**src/rtl/cursor_blink_draw.sv**
```systemverilog
// cursor_blink_draw
//   Draws and erases a blinking cursor in the paint framebuffer. Each blink tick
//   (rising edge of CB) either shows the cursor (read the pixel under it, then
//   write the cursor colour) or hides it (write the saved pixel back). A cursor
//   move while shown restores the old pixel and redraws at the new position.
//   The block also keeps the blink timer running while it is enabled.
//
// Ports
//   clk, rst       system clock, synchronous active-high reset
//   init           enable (level)
//   hold           1 = painter owns memory, no new transactions from WAIT
//   CB             blink tick from timer (pulse, edge-detected here)
//   cursor_x/y     cursor position; cursor_color = colour drawn for the cursor
//   tmr_init/rst   control of the blink timer FSM
//   mem_*          framebuffer request/ack port, address = {y, x}
//   visible        cursor currently present in the framebuffer
//   busy           memory transaction in progress
module cursor_blink_draw #(
    parameter int X_W     = 6,
    parameter int Y_W     = 6,
    parameter int COLOR_W = 3
) (
    input  logic                 clk,
    input  logic                 rst,
    input  logic                 init,
    input  logic                 hold,
    input  logic                 CB,
    input  logic [X_W-1:0]       cursor_x,
    input  logic [Y_W-1:0]       cursor_y,
    input  logic [COLOR_W-1:0]   cursor_color,
    output logic                 tmr_init,
    output logic                 tmr_rst,
    output logic [X_W+Y_W-1:0]   mem_addr,
    output logic                 mem_rd,
    output logic                 mem_wr,
    output logic [COLOR_W-1:0]   mem_wdata,
    input  logic [COLOR_W-1:0]   mem_rdata,
    input  logic                 mem_ack,
    output logic                 visible,
    output logic                 busy
);

    localparam int A_W = X_W + Y_W;

    typedef enum logic [2:0] {
        IDLE    = 3'd0,
        WAIT    = 3'd1,
        SHOW_RD = 3'd2,
        SHOW_WR = 3'd3,
        HIDE_WR = 3'd4
    } state_t;

    state_t               state_q, state_d;
    logic                 cb_q, cb_d;
    logic                 pending_q, pending_d;
    logic [A_W-1:0]       pos_q, pos_d;
    logic [COLOR_W-1:0]   saved_q, saved_d;
    logic                 exit_q, exit_d;
    logic                 move_q, move_d;
    logic                 visible_q, visible_d;
    logic                 tmr_init_q, tmr_init_d;
    logic                 tmr_rst_q, tmr_rst_d;
    logic [A_W-1:0]       mem_addr_q, mem_addr_d;
    logic                 mem_rd_q, mem_rd_d;
    logic                 mem_wr_q, mem_wr_d;
    logic [COLOR_W-1:0]   mem_wdata_q, mem_wdata_d;
    logic                 busy_q, busy_d;

    logic                 tick;
    logic                 tick_used;
    logic [A_W-1:0]       cur_pos;

    always_comb begin
        state_d     = state_q;
        pending_d   = pending_q;
        pos_d       = pos_q;
        saved_d     = saved_q;
        exit_d      = exit_q;
        move_d      = move_q;
        visible_d   = visible_q;
        tick_used   = 1'b0;

        cb_d    = CB;
        tick    = CB & ~cb_q;
        cur_pos = {cursor_y, cursor_x};

        case (state_q)
            IDLE: begin
                if (init) begin
                    state_d = WAIT;
                end
            end
            WAIT: begin
                // Rules are prioritised: disable, then move, then blink.
                if (!hold) begin
                    if (!init) begin
                        if (visible_q) begin
                            state_d = HIDE_WR;
                            exit_d  = 1'b1;
                            move_d  = 1'b0;
                        end else begin
                            state_d = IDLE;
                        end
                    end else if (visible_q && (cur_pos != pos_q)) begin
                        state_d = HIDE_WR;
                        exit_d  = 1'b0;
                        move_d  = 1'b1;
                    end else if (tick || pending_q) begin
                        tick_used = 1'b1;
                        pending_d = 1'b0;
                        if (visible_q) begin
                            state_d = HIDE_WR;
                            exit_d  = 1'b0;
                            move_d  = 1'b0;
                        end else begin
                            state_d = SHOW_RD;
                            pos_d   = cur_pos;
                        end
                    end
                end
            end
            SHOW_RD: begin
                if (mem_ack) begin
                    saved_d = mem_rdata;
                    state_d = SHOW_WR;
                end
            end
            SHOW_WR: begin
                if (mem_ack) begin
                    visible_d = 1'b1;
                    state_d   = WAIT;
                end
            end
            HIDE_WR: begin
                if (mem_ack) begin
                    visible_d = 1'b0;
                    if (exit_q) begin
                        state_d = IDLE;
                    end else if (move_q) begin
                        // Redraw immediately at the new position.
                        state_d = SHOW_RD;
                        pos_d   = cur_pos;
                    end else begin
                        state_d = WAIT;
                    end
                end
            end
            default: begin
                state_d = IDLE;
            end
        endcase

        // A tick not consumed this cycle is remembered once; extra ticks drop.
        if (tick && !tick_used) begin
            pending_d = 1'b1;
        end

        // Outputs are registered from the next state so they are glitch-free
        // and line up with the state they describe.
        tmr_rst_d  = (state_d == IDLE);
        tmr_init_d = (state_d != IDLE);
        mem_rd_d   = (state_d == SHOW_RD);
        mem_wr_d   = (state_d == SHOW_WR) || (state_d == HIDE_WR);
        busy_d     = mem_rd_d || mem_wr_d;
        mem_addr_d = pos_d;

        mem_wdata_d = '0;
        if (state_d == SHOW_WR) begin
            // Colour is captured on entry and held for the whole request.
            mem_wdata_d = (state_q == SHOW_WR) ? mem_wdata_q : cursor_color;
        end else if (state_d == HIDE_WR) begin
            mem_wdata_d = saved_q;
        end
    end

    always_ff @(posedge clk) begin
        if (rst) begin
            state_q     <= IDLE;
            cb_q        <= 1'b0;
            pending_q   <= 1'b0;
            pos_q       <= '0;
            saved_q     <= '0;
            exit_q      <= 1'b0;
            move_q      <= 1'b0;
            visible_q   <= 1'b0;
            tmr_init_q  <= 1'b0;
            tmr_rst_q   <= 1'b1;
            mem_addr_q  <= '0;
            mem_rd_q    <= 1'b0;
            mem_wr_q    <= 1'b0;
            mem_wdata_q <= '0;
            busy_q      <= 1'b0;
        end else begin
            state_q     <= state_d;
            cb_q        <= cb_d;
            pending_q   <= pending_d;
            pos_q       <= pos_d;
            saved_q     <= saved_d;
            exit_q      <= exit_d;
            move_q      <= move_d;
            visible_q   <= visible_d;
            tmr_init_q  <= tmr_init_d;
            tmr_rst_q   <= tmr_rst_d;
            mem_addr_q  <= mem_addr_d;
            mem_rd_q    <= mem_rd_d;
            mem_wr_q    <= mem_wr_d;
            mem_wdata_q <= mem_wdata_d;
            busy_q      <= busy_d;
        end
    end

    assign tmr_init  = tmr_init_q;
    assign tmr_rst   = tmr_rst_q;
    assign mem_addr  = mem_addr_q;
    assign mem_rd    = mem_rd_q;
    assign mem_wr    = mem_wr_q;
    assign mem_wdata = mem_wdata_q;
    assign visible   = visible_q;
    assign busy      = busy_q;

endmodule

```
**config.mk**
```make
export PLATFORM = ihp-sg13g2
export DESIGN_NAME = cursor_blink_draw
export DESIGN_NICKNAME = d
export VERILOG_FILES = /design/src/rtl/cursor_blink_draw.sv
export SDC_FILE = /design/constraint.sdc
export NUM_CORES = 1
export LEC_CHECK = 0
export BUFFER_PORTS_ARGS = -buffer_cell sg13g2_buf_2
export CORE_MARGIN = 22
export CORE_UTILIZATION = 45
export DETAILED_ROUTE_END_ITERATION = 10
export PLACE_DENSITY = 0.7
export SLEW_MARGIN = 10
export SYNTH_ARGS = -nofsm -noshare
export SYNTH_HDL_FRONTEND = slang
export SYNTH_SLANG_ARGS = --single-unit
```
**constraint.sdc**
```tcl
create_clock -name clk -period 2.9 [get_ports clk]
set_input_delay 0.29 -clock clk [delete_from_list [all_inputs] [get_ports clk]]
set_output_delay 0.29 -clock clk [all_outputs]
set_load 0.02 [all_outputs]
```
==> results by group <==
Logic synthesis
  • Synth area leaders: dfrbpq_1 51%, a21oi_1 6.7%, nand2b_1 6.7%, xor2_1 5.9%, nand2_1 4.9%
  • Synth Warn #: 1
  • Post-Syn Area: a little under 3000 sq um
  • Share of the synthesized area in the top cell type: 0.510
  • Post-synth top cells: 31 x dfrbpq_1, 22 x a21oi_1, 22 x nand2b_1
  • Yosys top cell by area: dfrbpq_1
  • Most frequent cell after synthesis: dfrbpq_1
  • Netlist cell types: 25
  • Top FF cell, synth: dfrbpq_1
  • Synth Instances: between 150 and 200
  • Syn Area/Cell: roughly 16 sq um
  • Flop and latch count out of synthesis: 31
  • Seq/Total Area, Yosys: 0.510

Floorplanning
  • Io pins: 45
  • Total core area: about 6400 sq um
  • Tapcell count: 0
  • Die H: 125 um
  • Initial core utilization: 0.462
  • Die width: about 130 um
  • # rows: 21
  • Die Area: 15,700 sq um

STA
  • Slew @ Worst Pin: around 0.52 ns
  • Final Hold Vio Count: 0
  • Rel. slew slack: 0.794
  • Setup tns final: 0 ns
  • Endpoints failing setup: 0
  • Final period util: 0.467
  • Fmax: about 740 MHz
  • Min Tclk post-route: around 1.4 ns
  • Fin. max-slew vios: 0
  • Max-fanout violation count: 0
  • Clock Skew: 0.00273 ns
  • Unrepaired setup endpoints after global routing: no

Layout
  • Fillers: roughly 360
  • Layout Utilization: 0.579
  • Final std cells w/o fill: about 270
  • Nets: just under 300
  • Layout area overhead: 25.3%
  • Layout cell share with drive strength beyond 1: 0.219
  • Inserted Diodes: 0

CTS
  • Clock Sinks: 31
  • Root Buffer: buf_4
  • Inserted Clock Buffers: 9
  • CTS clk-pin slew, worst paths: ~0.04 ns
  • Clock buffer depth: 2
  • CTS resizes: 0
  • Post-CTS Setup Repair Bufs: 0
  • Max H-tree Level: 3
  • Cts hold-fix bufs: 0
  • CTS tree: done
  • Worst-skew pair later-pin latency: 0.22 ns

Worst setup path
  • CP startpoint: mem_addr[10]
  • CP Cell Sequence: xor2_1 > nor4_2 > nand3_1 > o21ai_1 > nand4_1 > nor2b_1
  • Setup CP Type: flop to flop
  • WP data required: approximately 3 ns
  • CP startpoint kind: flop
  • CP arrival: 1.46 ns
  • Crit path max-delay family: simple AND/OR/NAND/NOR gates
  • Crit path largest cell delay: roughly 0.23 ns
  • CP max stage cell: nor4_2
  • Critical Path Fanout Max: 4
  • R2R Path Start: mem_addr[10]
  • Bufs and invs on worst path: 0
  • Worst Setup End Kind: flop

Power and ir drop
  • Total Power: just under 900 uW
  • PwrDens: about 230 nW/um^2
  • Worst VDD drop: between 2 and 3 mV
  • Leak Pwr: roughly 0.19 uW

Routing
  • Metal2 wire length: 3290 um
  • WL final: around 5500 um
  • Routed wl Metal3: ~2200 um
  • WL Metal4: 39 um
  • Post-DRT Antenna Nets: 0
  • DR vias: around 1,400
  • Vias per cell: 5.19
  • Initial DRC count: between 60 and 70
  • Residual DRC: 0
  • Drt wl/cell: roughly 21 um
  • DRT Pass-1 Iters: 4

Place
  • Placed cells: 255
  • DP Wirelength: approximately 4400 um
  • Routability cong.: roughly 0.51
  • Input/output buffers: 44

Flow run
  • # Max-Cap Violations: 0

Global routing
  • Global-route wire length before repair: between 8000 and 9000 um
  • Grt ovf: 0
  • Initial antenna violation count: 0
  • Largest net degree at the start of global routing: 9
  • Vias in the first global route: between 1,000 and 1,500
  • Tot GR Track Use: 0.0511

Status
  • Status: complete, no violations

Min path
  • Hold_sp: CB
  • HP Class: primary input to flop
==> final cells by class <==
class / instances / area (sq um) / area share
sequential: 31 / 1520 / 0.407
multi-input combinational: 135 / 1360 / 0.366
timing repair buffer: 50 / 443 / 0.119
tie: 31 / 225 / 0.0603
clock buffer: 9 / 131 / 0.0350
inverter: 8 / 43.5 / 0.0117
clock inverter: 1 / 5.44 / 0.00146
==> through the flow <==
stage	instance area, sq um	setup WS (ns)	hold WS, ns
floorplan	3200	1.66	0.281
global placement	3590	1.46	0.291
detailed placement	3590	1.43	0.294
CTS	3730	1.57	0.222
global route	3730	1.44	0.211
finish	3730	1.54	0.232
==> metal layers <==
metal / GRT usage / share of wire / vias to the layer above
Metal1: - / - / 778
Metal2: 0.135 / 0.59 / 587
Metal3: 0.0763 / 0.40 / 10
Metal4: 0 / 0.0070 / 0
Metal5: 0 / 0 / -
==> logic make-up after synthesis <==
group | synth area share
mux | 0.00609
flops | 0.510
buf+inv | 0.0293
xor+xnor | 0.0585
other cells | 0.00244
compound gates | 0.124
simple gates | 0.270
==> power breakdown <==
part / internal [uW] / switching (uW)
Combinational: 29.9 / 36.1
Sequential: 591 / 5.62
Clock: 114 / 96.0
==> layout by cell type, fill, tap and decap left out <==
| master | n |
|---|---|
| buf_2 | 44 |
| dfrbpq_1 | 31 |
| tiehi | 31 |
| nand2b_1 | 22 |
| a21oi_1 | 22 |
| nand2_1 | 20 |
| xor2_1 | 12 |
| nor2b_1 | 10 |
| inv_1 | 9 |
| nor2_1 | 9 |
| buf_4 | 9 |
| buf_1 | 6 |
| o21ai_1 | 5 |
| nand3b_1 | 4 |
| nor4_1 | 4 |
| nand4_1 | 4 |
| a221oi_1 | 4 |
| nor3_1 | 3 |
| nor4_2 | 3 |
| nand3_1 | 3 |
| a21oi_2 | 2 |
| and2_1 | 2 |
| a21o_1 | 2 |
| mux2_1 | 1 |
| and3_1 | 1 |
| or4_1 | 1 |
| a22oi_1 | 1 |
==> flip-flops by register name (all words and copies together) (netlist names), 3 cells and up <==
name and cells:
mem_addr 12, mem_wdata 3, saved_q 3, state_q 3
==> path summary, 6_finish.rpt <==
| kind | to | slack, ns | depth (start not counted) |
|---|---|---|---|
| worst max-delay path | tmr_init | 1.54 | 6 |
| worst max register to register | tmr_init | 1.54 | 6 |
| worst min register to register | saved_q[2] | 0.30 | 2 |
| worst min-delay path | cb_q | 0.23 | 2 |
Note: power is estimated with default switching activity, not from simulation.
